This run uses the ASAP7 PDK with modified .lib files. The gates' delay, capacitance and power values were changed, so the results differ from those of the original ASAP7. The other PDK files (.lef, .gds, wire RC) are unchanged.

<file path="config.mk">
export PLATFORM = asap7
export DESIGN_NAME = conv_job_sequencer
export DESIGN_NICKNAME = d
export VERILOG_FILES = /design/src/rtl/conv_job_sequencer.sv
export SDC_FILE = /design/constraint.sdc
export NUM_CORES = 1
export LEC_CHECK = 0
export BUFFER_PORTS_ARGS = -buffer_cell BUFx3_ASAP7_75t_R
export CORE_MARGIN = 2
export CORE_UTILIZATION = 33
export CORNER = WC
export DETAILED_ROUTE_END_ITERATION = 12
export PLACE_DENSITY = 0.5
export SKIP_LAST_GASP = 1
export SLEW_MARGIN = 20
export SYNTH_ARGS = -nofsm -noshare
export SYNTH_HDL_FRONTEND = slang
export SYNTH_SLANG_ARGS = --single-unit
export WC_NLDM_LIB_FILES = /design/modified/asap7sc7p5t_AO_RVT_SS_nldm_211120.lib /design/modified/asap7sc7p5t_INVBUF_RVT_SS_nldm_220122.lib /design/modified/asap7sc7p5t_OA_RVT_SS_nldm_211120.lib /design/modified/asap7sc7p5t_SIMPLE_RVT_SS_nldm_211120.lib /design/modified/asap7sc7p5t_SEQ_RVT_SS_nldm_220123.lib
</file>
<file path="constraint.sdc">
# times in ps, capacitances in fF
create_clock -name clk -period 670 [get_ports clk]
set_input_delay 134 -clock clk [delete_from_list [all_inputs] [get_ports clk]]
set_output_delay 134 -clock clk [all_outputs]
set_load 2 [all_outputs]
</file>
<file path="src/rtl/conv_job_sequencer.sv">
// Batch sequencer for the 3x3 XNOR-popcount conv engine: launches one job at a time,
// steps the address bases between jobs and supervises the engine run/busy handshake.
module conv_job_sequencer #(
    parameter int unsigned ADDR_W     = 12,
    parameter int unsigned CNT_W      = 4,
    parameter int unsigned IN_STRIDE  = 32,
    parameter int unsigned OUT_STRIDE = 32,
    parameter int unsigned ACK_TMO    = 16,
    parameter int unsigned RUN_TMO    = 1024
) (
    input  logic              clk,
    input  logic              reset_b,
    input  logic              seq_start,
    input  logic [CNT_W-1:0]  seq_job_count,
    input  logic [ADDR_W-1:0] seq_in_base,
    input  logic [ADDR_W-1:0] seq_out_base,
    input  logic [ADDR_W-1:0] seq_wmem_base,
    output logic              seq_busy,
    output logic              seq_done,
    output logic              seq_error,
    output logic [CNT_W-1:0]  seq_jobs_done,
    output logic              eng_run,
    input  logic              eng_busy,
    output logic [ADDR_W-1:0] eng_in_base,
    output logic [ADDR_W-1:0] eng_out_base,
    output logic [ADDR_W-1:0] eng_wmem_addr
);

    localparam int unsigned TMR_MAX = (ACK_TMO > RUN_TMO) ? ACK_TMO : RUN_TMO;
    localparam int unsigned TMR_W   = $clog2(TMR_MAX + 1);

    typedef enum logic [2:0] {
        S_IDLE,
        S_LAUNCH,
        S_WAIT_ACK,
        S_WAIT_DONE,
        S_NEXT,
        S_FINISH
    } state_t;

    state_t             state;
    logic [CNT_W-1:0]   job_count;
    logic [TMR_W-1:0]   timer;
    logic [TMR_W-1:0]   timer_inc;
    logic [CNT_W-1:0]   jobs_inc;

    assign timer_inc = timer + TMR_W'(1);
    assign jobs_inc  = seq_jobs_done + CNT_W'(1);

    // Sequencer FSM; every output is a register updated alongside the state.
    always_ff @(posedge clk or negedge reset_b) begin
        if (!reset_b) begin
            state         <= S_IDLE;
            job_count     <= '0;
            timer         <= '0;
            seq_busy      <= 1'b0;
            seq_done      <= 1'b0;
            seq_error     <= 1'b0;
            seq_jobs_done <= '0;
            eng_run       <= 1'b0;
            eng_in_base   <= '0;
            eng_out_base  <= '0;
            eng_wmem_addr <= '0;
        end else begin
            eng_run  <= 1'b0;
            seq_done <= 1'b0;
            case (state)
                S_IDLE: begin
                    seq_busy <= 1'b0;
                    // A start coinciding with the done pulse belongs to the old batch and is dropped.
                    if (seq_start && !seq_done) begin
                        seq_busy      <= 1'b1;
                        job_count     <= seq_job_count;
                        eng_in_base   <= seq_in_base;
                        eng_out_base  <= seq_out_base;
                        eng_wmem_addr <= seq_wmem_base;
                        seq_error     <= 1'b0;
                        seq_jobs_done <= '0;
                        timer         <= '0;
                        state         <= (seq_job_count == '0) ? S_FINISH : S_LAUNCH;
                    end
                end
                S_LAUNCH: begin
                    eng_run <= 1'b1;
                    state   <= S_WAIT_ACK;
                end
                S_WAIT_ACK: begin
                    if (eng_busy) begin
                        timer <= '0;
                        state <= S_WAIT_DONE;
                    end else if (timer_inc == TMR_W'(ACK_TMO)) begin
                        seq_error <= 1'b1;
                        state     <= S_FINISH;
                    end else begin
                        timer <= timer_inc;
                    end
                end
                S_WAIT_DONE: begin
                    if (!eng_busy) begin
                        timer <= '0;
                        state <= S_NEXT;
                    end else if (timer_inc == TMR_W'(RUN_TMO)) begin
                        seq_error <= 1'b1;
                        state     <= S_FINISH;
                    end else begin
                        timer <= timer_inc;
                    end
                end
                S_NEXT: begin
                    seq_jobs_done <= jobs_inc;
                    if (jobs_inc == job_count) begin
                        state <= S_FINISH;
                    end else begin
                        eng_in_base   <= eng_in_base + ADDR_W'(IN_STRIDE);
                        eng_out_base  <= eng_out_base + ADDR_W'(OUT_STRIDE);
                        eng_wmem_addr <= eng_wmem_addr + ADDR_W'(1);
                        state         <= S_LAUNCH;
                    end
                end
                S_FINISH: begin
                    seq_done <= 1'b1;
                    state    <= S_IDLE;
                end
                default: state <= S_IDLE;
            endcase
        end
    end

endmodule

</file>
<file path="asap7_excerpts/config.mk">
# Some lines of asap7/config.mk
# A value set with ?= is a default, which the design's own settings replace.
export DONT_USE_CELLS          = *x1p*_ASAP7* *xp*_ASAP7*
export DONT_USE_CELLS          += SDF* ICG*
export MIN_ROUTING_LAYER       ?= M2
export MIN_CLK_ROUTING_LAYER   ?= M4
export MAX_ROUTING_LAYER       ?= M7
</file>
<file path="asap7_excerpts/tech.lef">
# Some lines of asap7/lef/asap7_tech_1x_201209.lef
LAYER M1
  TYPE ROUTING ;
  DIRECTION VERTICAL ;
  PITCH 0.036 ;
  WIDTH 0.018 ;
END M1
LAYER M2
  TYPE ROUTING ;
  DIRECTION HORIZONTAL ;
  WIDTH 0.018 ;
  PITCH 0.045 0.036 ;
END M2
LAYER M3
  TYPE ROUTING ;
  DIRECTION VERTICAL ;
  PITCH 0.036 ;
  WIDTH 0.018 ;
END M3
LAYER M4
  TYPE ROUTING ;
  DIRECTION HORIZONTAL ;
  PITCH 0.048 ;
  WIDTH 0.024 ;
END M4
LAYER M5
  TYPE ROUTING ;
  DIRECTION VERTICAL ;
  PITCH 0.048 ;
  WIDTH 0.024 ;
END M5
LAYER M6
  TYPE ROUTING ;
  DIRECTION HORIZONTAL ;
  PITCH 0.064 ;
  WIDTH 0.032 ;
END M6
LAYER M7
  TYPE ROUTING ;
  DIRECTION VERTICAL ;
  PITCH 0.064 ;
  WIDTH 0.032 ;
  TYPE ROUTING ;
  DIRECTION VERTICAL ;
END M7
# Some lines of asap7/lef/asap7sc7p5t_28_R_1x_220121a.lef
SITE asap7sc7p5t
  CLASS CORE ;
  SIZE 0.054 BY 0.270 ;
END asap7sc7p5t
</file>
<file path="asap7_excerpts/setRC.tcl">
# Some lines of asap7/setRC.tcl
# kohm/um and fF/um, for estimates until the routed wires are extracted.
set_layer_rc -layer M2 -resistance 4.62311E-02 -capacitance 1.84542E-01
set_layer_rc -layer M3 -resistance 3.63251E-02 -capacitance 1.53955E-01
set_layer_rc -layer M4 -resistance 2.03083E-02 -capacitance 1.89434E-01
set_layer_rc -layer M5 -resistance 1.93005E-02 -capacitance 1.71593E-01
set_layer_rc -layer M6 -resistance 1.18619E-02 -capacitance 1.76146E-01
set_layer_rc -layer M7 -resistance 1.25311E-02 -capacitance 1.47030E-01
set_wire_rc -signal -resistance 3.23151E-02 -capacitance 1.73323E-01
set_wire_rc -clock -resistance 5.13971E-02 -capacitance 1.44549E-01
</file>
<file path="asap7_excerpts/modified/cells.lib">
/* modified .lib (not the original values) */
/* An excerpt, not the whole library; the values are the modified ones that the flow read. It holds,
   for a selection of cell families, the type with the most total area after synthesis (run 1). It
   also covers part of the worst setup path after layout (run 1). Some of that path's arcs have
   their delay table, with only the index points near the path's slews and loads. Of an arc's
   conditions, only those that set its delay on the path are kept. Further tables are examples, with
   their first few index points only. All files have the units and conditions of the first. Other
   cells, attributes and tables are omitted. */
/* /design/modified/asap7sc7p5t_AO_RVT_SS_nldm_211120.lib (modified) */
library (asap7sc7p5t_AO_RVT_SS_nldm_211120) {
  delay_model : table_lookup;
  capacitive_load_unit (1,ff);
  leakage_power_unit : "1pW";
  time_unit : "1ps";
  voltage_unit : "1V";
  nom_voltage : 0.63;
  lu_table_template (delay_template_7x7_x1) {
    variable_1 : input_net_transition;
    variable_2 : total_output_net_capacitance;
  }
  power_lut_template (power_template_7x7_x1) {
    variable_1 : input_transition_time;
    variable_2 : total_output_net_capacitance;
  }
  cell (AO211x2_ASAP7_75t_R) {
    area : 0.23328;
    pin (Y) {
      direction : output;
      function : "(A1 * A2) + (B) + (C)";
      max_capacitance : 92.16;
      timing () {
        related_pin : "A1";
        timing_sense : positive_unate;
        timing_type : combinational;
        cell_fall (delay_template_7x7_x1) {
          index_1 ("20, 40, 80");
          index_2 ("2.88, 5.76, 11.52");
          values ( \
            "51.405, 61.3219, 78.6572", \
            "55.5297, 65.4158, 82.737", \
            "61.3717, 71.6435, 89.1937" \
          );
        }
      }
    }
    pin (A1) {
      direction : input;
      capacitance : 1.15566;
    }
    pin (A2) {
      direction : input;
      capacitance : 1.08775;
    }
    pin (B) {
      direction : input;
      capacitance : 1.05216;
    }
    pin (C) {
      direction : input;
      capacitance : 1.10659;
    }
  }
  cell (AO21x1_ASAP7_75t_R) {
    area : 0.08748;
    leakage_power () {
      value : 1755.13;
    }
    pin (Y) {
      direction : output;
      function : "(A1 * A2) + (B)";
      max_capacitance : 46.08;
      internal_power () {
        related_pin : "B";
        when : "(!A1 * !A2)";
        rise_power (power_template_7x7_x1) {
          index_1 ("5, 10, 20");
          index_2 ("0.72, 1.44");
          values ( \
            "0.0899985, 0.0929508", \
            "0.0873915, 0.0904581", \
            "0.0825983, 0.0853117" \
          );
        }
      }
    }
    pin (A1) {
      direction : input;
      capacitance : 0.704873;
    }
    pin (A2) {
      direction : input;
      capacitance : 0.723705;
    }
    pin (B) {
      direction : input;
      capacitance : 0.724923;
    }
  }
}
/* /design/modified/asap7sc7p5t_INVBUF_RVT_SS_nldm_220122.lib (modified) */
library (asap7sc7p5t_INVBUF_RVT_SS_nldm_211120) {
  lu_table_template (delay_template_7x7_x1) {
    variable_1 : input_net_transition;
    variable_2 : total_output_net_capacitance;
  }
  cell (BUFx2_ASAP7_75t_R) {
    area : 0.0729;
    leakage_power () {
      value : 3092.88;
    }
    pin (Y) {
      direction : output;
      function : "A";
      max_capacitance : 92.16;
      timing () {
        related_pin : "A";
        timing_sense : positive_unate;
        timing_type : combinational;
        cell_rise (delay_template_7x7_x1) {
          index_1 ("5, 10, 20");
          index_2 ("1.44, 2.88, 5.76");
          values ( \
            "20.502, 24.952, 33.0669", \
            "22.0955, 26.5655, 34.5969", \
            "25.1135, 29.5431, 37.6655" \
          );
        }
      }
    }
    pin (A) {
      direction : input;
      capacitance : 0.54702;
    }
  }
  cell (INVx1_ASAP7_75t_R) {
    area : 0.04374;
    leakage_power () {
      value : 1039.52;
    }
    pin (Y) {
      direction : output;
      function : "!A";
      max_capacitance : 46.08;
      timing () {
        related_pin : "A";
        timing_sense : negative_unate;
        timing_type : combinational;
        cell_rise (delay_template_7x7_x1) {
          index_1 ("5, 10");
          index_2 ("0.72, 1.44, 2.88");
          values ( \
            "8.34627, 12.2836, 20.0581", \
            "9.83262, 13.7971, 21.5805" \
          );
        }
      }
    }
    pin (A) {
      direction : input;
      capacitance : 0.578766;
    }
  }
}
/* /design/modified/asap7sc7p5t_OA_RVT_SS_nldm_211120.lib (modified) */
library (asap7sc7p5t_OA_RVT_SS_nldm_211120) {
  lu_table_template (delay_template_7x7_x1) {
    variable_1 : input_net_transition;
    variable_2 : total_output_net_capacitance;
  }
  power_lut_template (power_template_7x7_x1) {
    variable_1 : input_transition_time;
    variable_2 : total_output_net_capacitance;
  }
  cell (OA21x2_ASAP7_75t_R) {
    area : 0.10206;
    leakage_power () {
      value : 3119.6;
    }
    pin (Y) {
      direction : output;
      function : "(A1 * B) + (A2 * B)";
      max_capacitance : 92.16;
      timing () {
        related_pin : "A1";
        timing_sense : positive_unate;
        timing_type : combinational;
        cell_rise (delay_template_7x7_x1) {
          index_1 ("160, 320");
          index_2 ("1.44, 2.88");
          values ( \
            "83.2348, 90.9184", \
            "107.719, 116.163" \
          );
        }
      }
      internal_power () {
        related_pin : "B";
        when : "(!A1 * A2)";
        rise_power (power_template_7x7_x1) {
          index_1 ("5, 10, 20");
          index_2 ("1.44, 2.88");
          values ( \
            "0.114253, 0.119272", \
            "0.112654, 0.117496", \
            "0.109954, 0.114339" \
          );
        }
      }
    }
    pin (A1) {
      direction : input;
      capacitance : 0.605346;
    }
    pin (A2) {
      direction : input;
      capacitance : 0.64065;
    }
    pin (B) {
      direction : input;
      capacitance : 0.627297;
    }
  }
}
/* /design/modified/asap7sc7p5t_SIMPLE_RVT_SS_nldm_211120.lib (modified) */
library (asap7sc7p5t_SIMPLE_RVT_SS_nldm_211120) {
  lu_table_template (delay_template_7x7_x1) {
    variable_1 : input_net_transition;
    variable_2 : total_output_net_capacitance;
  }
  cell (AND3x1_ASAP7_75t_R) {
    area : 0.08748;
    leakage_power () {
      value : 3106.07;
    }
    pin (Y) {
      direction : output;
      function : "(A * B * C)";
      max_capacitance : 46.08;
      timing () {
        related_pin : "A";
        timing_sense : positive_unate;
        timing_type : combinational;
        cell_rise (delay_template_7x7_x1) {
          index_1 ("5, 10, 20");
          index_2 ("0.72, 1.44, 2.88");
          values ( \
            "30.0976, 35.5728, 45.0714", \
            "31.2337, 36.6766, 46.2024", \
            "33.8379, 39.2968, 48.8159" \
          );
        }
      }
    }
    pin (A) {
      direction : input;
      capacitance : 0.603535;
    }
    pin (B) {
      direction : input;
      capacitance : 0.562246;
    }
    pin (C) {
      direction : input;
      capacitance : 0.561377;
    }
  }
  cell (NAND2x1_ASAP7_75t_R) {
    area : 0.08748;
    leakage_power () {
      value : 1193.28;
    }
    pin (Y) {
      direction : output;
      function : "(!A) + (!B)";
      max_capacitance : 46.08;
      timing () {
        related_pin : "B";
        timing_sense : negative_unate;
        timing_type : combinational;
        cell_rise (delay_template_7x7_x1) {
          index_1 ("20, 40, 80");
          index_2 ("2.88, 5.76, 11.52, 23.04");
          values ( \
            "43.339, 68.7582, 118.913, 219.027", \
            "53.3426, 78.6465, 128.667, 228.932", \
            "71.5707, 98.9866, 148.973, 248.528" \
          );
        }
      }
    }
    pin (A) {
      direction : input;
      capacitance : 1.08213;
    }
    pin (B) {
      direction : input;
      capacitance : 1.0816;
    }
  }
  cell (NOR2x1_ASAP7_75t_R) {
    area : 0.08748;
    leakage_power () {
      value : 1893.54;
    }
    pin (Y) {
      direction : output;
      function : "(!A * !B)";
      max_capacitance : 46.08;
      timing () {
        related_pin : "A";
        timing_sense : negative_unate;
        timing_type : combinational;
        cell_rise (delay_template_7x7_x1) {
          index_1 ("5, 10, 20");
          index_2 ("0.72, 1.44, 2.88");
          values ( \
            "14.2236, 18.9667, 28.3494", \
            "15.8883, 20.6666, 30.0879", \
            "18.7702, 23.5842, 33.0628" \
          );
        }
      }
    }
    pin (A) {
      direction : input;
      capacitance : 1.3727;
    }
    pin (B) {
      direction : input;
      capacitance : 1.39525;
    }
  }
  cell (OR4x1_ASAP7_75t_R) {
    area : 0.10206;
    leakage_power () {
      value : 1384.15;
    }
    pin (Y) {
      direction : output;
      function : "(A) + (B) + (C) + (D)";
      max_capacitance : 46.08;
    }
    pin (A) {
      direction : input;
      capacitance : 0.808822;
    }
    pin (B) {
      direction : input;
      capacitance : 0.744425;
    }
    pin (C) {
      direction : input;
      capacitance : 0.738545;
    }
    pin (D) {
      direction : input;
      capacitance : 0.766421;
    }
  }
  cell (OR5x1_ASAP7_75t_R) {
    area : 0.11664;
    pin (Y) {
      direction : output;
      function : "(A) + (B) + (C) + (D) + (E)";
      max_capacitance : 46.08;
      timing () {
        related_pin : "E";
        timing_sense : positive_unate;
        timing_type : combinational;
        cell_fall (delay_template_7x7_x1) {
          index_1 ("10, 20, 40");
          index_2 ("1.44, 2.88");
          values ( \
            "120.711, 137.845", \
            "123.616, 140.715", \
            "128.328, 145.473" \
          );
        }
      }
    }
    pin (A) {
      direction : input;
      capacitance : 0.705265;
    }
    pin (B) {
      direction : input;
      capacitance : 0.634719;
    }
    pin (C) {
      direction : input;
      capacitance : 0.632463;
    }
    pin (D) {
      direction : input;
      capacitance : 0.634332;
    }
    pin (E) {
      direction : input;
      capacitance : 0.688638;
    }
  }
  cell (TIEHIx1_ASAP7_75t_R) {
    area : 0.04374;
    leakage_power () {
      value : 1.30908;
    }
    pin (H) {
      direction : output;
      function : "1";
    }
  }
  cell (XNOR2x2_ASAP7_75t_R) {
    area : 0.16038;
    leakage_power () {
      value : 6199.12;
    }
    pin (Y) {
      direction : output;
      function : "(A * B) + (!A * !B)";
      max_capacitance : 92.16;
      timing () {
        related_pin : "B";
        timing_sense : negative_unate;
        timing_type : combinational;
        when : "!A";
        cell_fall (delay_template_7x7_x1) {
          index_1 ("80, 160, 320");
          index_2 ("1.44, 2.88");
          values ( \
            "94.6574, 102.295", \
            "110.672, 118.314", \
            "133.762, 141.388" \
          );
        }
      }
    }
    pin (A) {
      direction : input;
      capacitance : 1.12774;
    }
    pin (B) {
      direction : input;
      capacitance : 1.07349;
    }
  }
}
/* /design/modified/asap7sc7p5t_SEQ_RVT_SS_nldm_220123.lib (modified) */
library (asap7sc7p5t_SEQ_RVT_SS_nldm_220123) {
  lu_table_template (delay_template_7x7) {
    variable_1 : input_net_transition;
    variable_2 : total_output_net_capacitance;
  }
  power_lut_template (passive_power_template_7x1) {
    variable_1 : input_transition_time;
  }
  cell (DFFASRHQNx1_ASAP7_75t_R) {
    area : 0.37908;
    leakage_power () {
      value : 8489.31;
    }
    pin (QN) {
      direction : output;
      function : "IQN";
      max_capacitance : 46.08;
      timing () {
        related_pin : "CLK";
        timing_sense : non_unate;
        timing_type : rising_edge;
        cell_rise (delay_template_7x7) {
          index_1 ("20, 40, 80");
          index_2 ("2.88, 5.76, 11.52");
          values ( \
            "99.5268, 121.171, 158.8", \
            "106.238, 127.891, 165.579", \
            "116.813, 138.466, 176.144" \
          );
        }
      }
    }
    pin (CLK) {
      direction : input;
      capacitance : 0.659653;
      internal_power () {
        when : "(!D * !RESETN * !SETN * !QN)";
        rise_power (passive_power_template_7x1) {
          index_1 ("5, 10");
          values ( \
            "0.267458, 0.265477" \
          );
        }
      }
    }
    pin (D) {
      direction : input;
      capacitance : 0.802273;
    }
    pin (RESETN) {
      direction : input;
      capacitance : 1.07012;
    }
    pin (SETN) {
      direction : input;
      capacitance : 1.56014;
    }
    ff (IQN,IQNN) {
      clear : "!SETN";
      clocked_on : "CLK";
      next_state : "!D";
      preset : "!RESETN";
    }
  }
}
</file>
(results with the modified .lib)
* The excerpt's cells in the synthesized netlist (run 1) *
cells by type
  cell type                      number  area (µm²)
  DFFASRHQNx1                    62      23.503
  AO21x1                         68      5.949
  OA21x2                         31      3.164
  INVx1                          65      2.843
  NOR2x1                         25      2.187
  AND3x1                         17      1.487
  BUFx2                          19      1.385
  NAND2x1                        15      1.312
  OR4x1                          12      1.225
  OR5x1                          7       0.816
  XNOR2x2                        4       0.642
  AO211x2                        1       0.233
  TIEHIx1                        1       0.044
  types not in the excerpt (24)  97      11.314
  all cells                      424     56.104

* Cell delays on the worst setup path of the routed design (run 1) *
Loads are pin plus wire capacitance. Wire resistance can move a delay away from a plain table lookup.

launch
  path type = register -> register
  launch clock arrival = 81.4 ps

arcs
  cell type    timing arc  transitions   wire delay to the input (ps)  input transition (ps)  output load (fF)  cell delay (ps)  arrival at the output (ps)
  DFFASRHQNx1  CLK to QN   rise to rise  0.0                           39.1                   5.40              124.6            206.0
  XNOR2x2      B to Y      rise to fall  0.6                           95.7                   0.74              94.1             300.7
  OR5x1        E to Y      fall to fall  0.1                           22.7                   2.30              134.4            435.1
  AO211x2      A1 to Y     fall to fall  0.1                           67.5                   5.09              66.8             502.1
  NAND2x1      B to Y      fall to rise  1.2                           43.1                   6.78              88.7             591.9
  OA21x2       A1 to Y     rise to rise  0.4                           169.9                  0.84              81.5             673.8

at the end point
  arrival time = 673.9 ps
  data required time = 721.1 ps
  slack = 47.2 ps

(results with the modified .lib)
==> impl_metrics.json, run 1 <==
{
  "gr-usage-m2": 0.131,
  "synth_area_um2": 56.1,
  "grt_max_degree": 41,
  "dpl_cell_area_um2": 69.2,
  "yosys-top-cells-area": "DFFASRHQNx1, AO21x1, OA21x2",
  "final_nets": 631,
  "use_m3": 0.111,
  "p_sw_frac": 0.403,
  "die_h_um": 17.0,
  "grt_util_m4": 0.0280,
  "syn_inst": 424,
  "status": "finished clean",
  "worst_slew_pin_slew_ps": 178,
  "viasPerCell": 6.49,
  "post-place-ws_ps": 20.9,
  "grt_pass1_wl_um": 2180,
  "power_density_nw_per_um2": 8600,
  "drive_above_1_share": 0.338,
  "m3_length_um": 627,
  "io_pins": 88,
  "power_frac_seq": 0.327,
  "final_common_cell": "BUFx3",
  "filler_cell_count": 890,
  "worst-path-buf-inv": 0,
  "grt_use_total": 0.0592,
  "startpoint_type": "flip-flop",
  "ctsResizeCount": 0,
  "yosysTopAreaCell": "DFFASRHQNx1",
  "core_area_um2": 164,
  "fin_worst_skew_ps": 6.93,
  "setup-tns-final_ps": 0,
  "post_cts.repair.setup_buffers": 0,
  "p_sw_w": 0.000251,
  "hold_viol": 0,
  "synth_cell_types": 37,
  "power_frac_clock": 0.145,
  "syn2layout_area_growth_pct": 28.7,
  "synth.top_cell.area_share": 0.419,
  "num_antenna_cells": 0,
  "final.period_utilization": 0.929,
  "period_minus_slack_ps": 623,
  "slowest_delay_ps": 134,
  "portBuffers": 87,
  "drv_cap": 0,
  "vias": 4452,
  "slew_headroom": 0.442,
  "crit_fanout": 6,
  "whs_ps": 44.8,
  "crit_type": "reg -> reg",
  "h-tree-depth": 3,
  "m2Wirelength_um": 569,
  "final_cell_mix": "BUFx3, AO21x1, INVx1",
  "ant_nets": 0,
  "dp_hpwl_um": 1070,
  "cts_sinks": 62,
  "ir_drop_mv": 1.82,
  "drt-initial-drc-count": 111,
  "die_x_um": 17.0,
  "m4_length_um": 143,
  "arrival_ps": 674,
  "row_count": 47,
  "cts_tree": "built",
  "cp_data_required_time_ps": 721,
  "clock_latency_ps": 82,
  "wirelength_um": 1400,
  "gp_congestion": 0.553,
  "drc": 0,
  "overflow": 0,
  "yosysSeqAreaShare": 0.419,
  "clkSlewWorstSetupHoldPaths_ps": 39,
  "syn_avg_cell_area_um2": 0.132,
  "internal_power_w": 0.000369,
  "clock-root-buffer": "BUFx4",
  "crit_path_end_kind": "flip-flop",
  "crit_chain": "XNOR2x2, OR5x1, AO211x2, NAND2x1, OA21x2",
  "stdcell_area_um2": 72.2,
  "die-area_um2": 290,
  "initial_utilization": 0.341,
  "combinationalPowerShare": 0.527,
  "clock_path_buffers": 2,
  "grt-busiest-layer": "M2",
  "yosys_warnings": 1,
  "min_path_type": "in -> async",
  "cts_hold_buf": 0,
  "crit_slowest_cell": "OR5x1",
  "firstDrtPassIters": 3,
  "route.detailed.wl_per_inst_um": 2.04,
  "ys_ff_latch": 62,
  "rsz0062_at_grt": "no",
  "p_leak_nw": 1150,
  "layout_setup_ws_ps": 47.2,
  "numCtsBuffers": 9,
  "maxSlewViolCount": 0,
  "fmax_ghz": 1.61,
  "finalSetupViolCount": 0,
  "grt_pass1_vias": 4186,
  "path_delay_family": "simple AND/OR/NAND/NOR gates"
}
[per-stage QoR]
step / std cells / power (W) / utilization
after floorplan: 485 / 0.000445 / -
after global placement: 668 / 0.000535 / 0.421
after detailed placement: 668 / 0.000536 / 0.421
after CTS: 684 / 0.000625 / 0.436
after global routing: 686 / 0.000646 / 0.439
final: 686 / 0.000621 / 0.439
[cells in the mapped netlist]
library cell and n:
AND2x2 6, AND3x1 17, AND4x1 4, AND4x2 1
AND5x1 1, AO211x2 1, AO21x1 68, AO221x1 3
AO22x1 5, AO32x1 6, AOI211x1 5, AOI21x1 6
AOI22x1 1, BUFx2 19, BUFx3 5, BUFx6f 2
DFFASRHQNx1 62, INVx1 65, NAND2x1 15, NAND2x2 1
NOR2x1 25, NOR3x1 1, OA211x2 3, OA21x2 31
OA22x2 2, OAI21x1 13, OAI22x1 3, OR2x2 7
OR2x4 2, OR3x1 13, OR4x1 12, OR4x2 1
OR5x1 7, OR5x2 2, TIEHIx1 1, XNOR2x2 4
XOR2x2 4
[power by group through the flow]
stage                     Sequential (W)  Combinational, W  Clock (W)
after global placement          0.000206          0.000328          0
after detailed placement        0.000206          0.000329          0
final                           0.000203          0.000327  0.0000902
after CTS                       0.000204          0.000330  0.0000915
after floorplan                 0.000204          0.000241          0
after global routing            0.000207          0.000345  0.0000948
[per-layer routing]
layer | share of wire | vias to the layer above
M1 | - | 1729
M2 | 0.41 | 2466
M3 | 0.45 | 204
M4 | 0.10 | 53
M5 | 0.042 | 0
M6 | 0 | 0
M7 | 0 | -
[worst paths after layout]
| path | startpoint | to | cells after the start | slack [ps] |
|---|---|---|---|---|
| max in group asynchronous | reset_b | eng_out_base[10]$_DFFE_PN0P_ | 2 | 503 |
| max | seq_jobs_done[1]$_DFFE_PN0P_ | eng_wmem_addr[11]$_DFFE_PN0P_ | 5 | 47 |
| max reg2reg | seq_jobs_done[1]$_DFFE_PN0P_ | eng_wmem_addr[11]$_DFFE_PN0P_ | 5 | 47 |
| min | reset_b | eng_in_base[11]$_DFFE_PN0P_ | 1 | 45 |
| min reg2reg | eng_out_base[10]$_DFFE_PN0P_ | eng_out_base[10]$_DFFE_PN0P_ | 1 | 103 |
| min in group clk | seq_out_base[4] | eng_out_base[4]$_DFFE_PN0P_ | 2 | 79 |
[cells by family (layout without fill, tap and decap cells)]
logic type	count (synthesis)	count (layout)	synth area share
AOI/OAI and AO/OA	147	147	0.275
xor gates and xnor gates	8	8	0.0229
buffers and inverters	91	198	0.0884
DFF	62	62	0.419
other	1	62	0.000780
and+or+nand+nor	115	115	0.194
[layout make-up]
cell class / instances / area [um2] / area share
multi-input combinational: 270 / 27.6 / 0.383
tie: 62 / 2.71 / 0.0376
sequential: 62 / 23.5 / 0.326
clock inverter: 6 / 1.34 / 0.0186
tap: 94 / 2.74 / 0.0380
inverter: 65 / 2.84 / 0.0394
clock buffer: 10 / 1.12 / 0.0155
timing repair buffer: 117 / 10.3 / 0.143
[worst register-to-register path, stage by stage (launching register included)]
cell and delay, ps:
DFFASRHQNx1 125, XNOR2x2 95, OR5x1 134, AO211x2 67, NAND2x1 90, OA21x2 82
[state kept, by name (all words and copies together) (netlist names)]
signal         count
seq_jobs_done      4
eng_wmem_addr     12
state              3
eng_out_base      12
seq_error          1
seq_busy           1
timer             11
eng_run            1
job_count          4
seq_done           1
eng_in_base       12
Power figures use the tool's default switching activity.
==> run 2, diff against run 1 <==
--- a/config.mk
+++ b/config.mk
@@ -7,10 +7,10 @@
 export LEC_CHECK = 0
 export BUFFER_PORTS_ARGS = -buffer_cell BUFx3_ASAP7_75t_R
 export CORE_MARGIN = 2
-export CORE_UTILIZATION = 33
+export CORE_UTILIZATION = 55
 export CORNER = WC
 export DETAILED_ROUTE_END_ITERATION = 12
-export PLACE_DENSITY = 0.5
+export PLACE_DENSITY = 0.77
 export SKIP_LAST_GASP = 1
 export SLEW_MARGIN = 20
 export SYNTH_ARGS = -nofsm -noshare
(results with the modified .lib)
==> run 2 against run 1 <==
  * Worst setup slack got worse by 1.1 ps
  * Critical path type unchanged
  * Register-to-register slack about the same
  * Final area shrank 3.4%
  * Largest power group unchanged
  * Die area decreased by 32%
  * Via count up 2.0%
  * Hold slack better by 16 ps
  * Sequential power about the same
  * Critical endpoint is now timer[7]$_DFFE_PN0P_
  * Non-clock buffer count fell by 4
  * Clock skew grew 3.7 ps
  * Highest routed layer unchanged
  * Clock-buffer cell count up 2
  * Critical path depth grew 1
==> impl_metrics.json, run 2 (same netlist as run 1, synthesis figures left out) <==
{
  "h-tree-depth": 3,
  "r2r-start": "timer[3]$_DFFE_PN0P_",
  "r2r_setup_slack_ps": 46,
  "ir_drop_mv": 3.33,
  "core_area_um2": 97.6,
  "ctsResizeCount": 0,
  "p_leak_nw": 1110,
  "m3_length_um": 600,
  "internal_power_w": 0.000356,
  "syn2layout_area_growth_pct": 24.3,
  "clock_path_buffers": 2,
  "startpoint_type": "flip-flop",
  "hold_viol": 0,
  "combinationalPowerShare": 0.540,
  "period_minus_slack_ps": 624,
  "clock_latency_ps": 86,
  "power_density_nw_per_um2": 8600,
  "drive_above_1_share": 0.333,
  "grt_pass1_wl_um": 2000,
  "fin_worst_skew_ps": 10.6,
  "cts_sinks": 62,
  "layout_setup_ws_ps": 46.2,
  "clock-root-buffer": "BUFx2",
  "m4_length_um": 156,
  "min_path_type": "in -> async",
  "path_delay_family": "simple AND/OR/NAND/NOR gates",
  "worst-path-buf-inv": 1,
  "drc": 0,
  "final_nets": 627,
  "fmax_ghz": 1.60,
  "dp_hpwl_um": 976,
  "firstDrtPassIters": 4,
  "cts_hold_buf": 0,
  "crit_slowest_cell": "OR5x1",
  "setup-tns-final_ps": 0,
  "rsz0062_at_grt": "no",
  "power_frac_clock": 0.119,
  "crit_fanout": 9,
  "gp_congestion": 0.549,
  "cp_data_required_time_ps": 724,
  "dpl_cell_area_um2": 68.3,
  "m2Wirelength_um": 453,
  "grt_max_degree": 42,
  "post-place-ws_ps": 19.7,
  "overflow": 0,
  "ant_nets": 0,
  "num_antenna_cells": 0,
  "crit_path_end_kind": "flip-flop",
  "clkSlewWorstSetupHoldPaths_ps": 58,
  "r2r-end": "timer[7]$_DFFE_PN0P_",
  "io_pins": 88,
  "die_x_um": 14.1,
  "power_frac_seq": 0.341,
  "cts_tree": "built",
  "portBuffers": 87,
  "maxSlewViolCount": 0,
  "reg_top3": "eng_in_base: 12 flops, eng_out_base: 12 flops, eng_wmem_addr: 12 flops",
  "die_h_um": 14.1,
  "worst_slew_pin_slew_ps": 257,
  "final.period_utilization": 0.931,
  "arrival_ps": 678,
  "numCtsBuffers": 9,
  "slew_headroom": 0.196,
  "status": "finished clean",
  "drt-initial-drc-count": 146,
  "crit_chain": "OR5x1, BUFx2, OR4x1, OAI22x1, AO21x2, AO32x1",
  "route.detailed.wl_per_inst_um": 1.90,
  "final_common_cell": "BUFx3",
  "p_sw_frac": 0.405,
  "die-area_um2": 199,
  "p_sw_w": 0.000243,
  "viasPerCell": 6.88,
  "grt_pass1_vias": 4147,
  "grt_use_total": 0.0759,
  "final_cell_mix": "BUFx3, AO21x1, INVx1",
  "row_count": 36,
  "wirelength_um": 1250,
  "finalSetupViolCount": 0,
  "crit_type": "reg -> reg",
  "stdcell_area_um2": 69.8,
  "slowest_delay_ps": 118,
  "ff2ff_path_depth": 6,
  "drv_cap": 0,
  "vias": 4540,
  "initial_utilization": 0.575,
  "post_cts.repair.setup_buffers": 0
}
-- run 2: cell count changes in the layout (fill, tap and decap cells not counted), sizes merged --
cell,before,now
INV,68,69
CKINVDC,3,0
BUF,127,125
-- run 2: worst max-delay path by stage --
stage | cells past startpoint | to | startpoint | slack [ps]
2_1_floorplan | 6 | eng_wmem_addr[7]$_DFFE_PN0P_ | seq_jobs_done[1]$_DFFE_PN0P_ | 45
3_3_place_gp | 6 | timer[1]$_DFFE_PN0P_ | timer[4]$_DFFE_PN0P_ | 32
3_5_place_dp | 6 | timer[7]$_DFFE_PN0P_ | timer[4]$_DFFE_PN0P_ | 20
4_1_cts | 6 | timer[7]$_DFFE_PN0P_ | timer[4]$_DFFE_PN0P_ | 12
5_1_grt | 5 | eng_wmem_addr[11]$_DFFE_PN0P_ | seq_jobs_done[1]$_DFFE_PN0P_ | 35
6_report | 6 | timer[7]$_DFFE_PN0P_ | timer[3]$_DFFE_PN0P_ | 46
-- run 2: cell type report --
type,instances,area [um2]
multi-input combinational,270,27.6
clock buffer,12,1.04
sequential,62,23.5
inverter,65,2.84
tap,72,2.10
clock inverter,4,0.379
timing repair buffer,113,9.55
tie,62,2.71
fill,546,27.9
-- run 2: through the flow --
step                hold WS (ps)  utilization  total power, W  cells
global route                62.1        0.714        0.000621    660
global placement             104        0.700        0.000528    644
finish                      61.0        0.714        0.000600    660
floorplan                   98.6            -        0.000445    485
detailed placement           104        0.700        0.000532    644
CTS                         68.9        0.714        0.000601    660
-- run 2: layer usage --
| layer | track usage | up-vias | share of wire |
|---|---|---|---|
| M1 | - | 1721 | - |
| M2 | 0.170 | 2442 | 0.36 |
| M3 | 0.146 | 325 | 0.48 |
| M4 | 0.0356 | 52 | 0.12 |
| M5 | 0.0199 | 0 | 0.035 |
| M6 | 0 | 0 | 0 |
| M7 | 0 | - | 0 |
-- run 2: power by group through the flow --
stage / combinational (W) / sequential [W] / clock, W
after floorplan: 0.000241 / 0.000204 / 0
after global placement: 0.000321 / 0.000207 / 0
after detailed placement: 0.000324 / 0.000208 / 0
after CTS: 0.000325 / 0.000204 / 0.0000720
after global routing: 0.000339 / 0.000208 / 0.0000747
final: 0.000324 / 0.000205 / 0.0000713
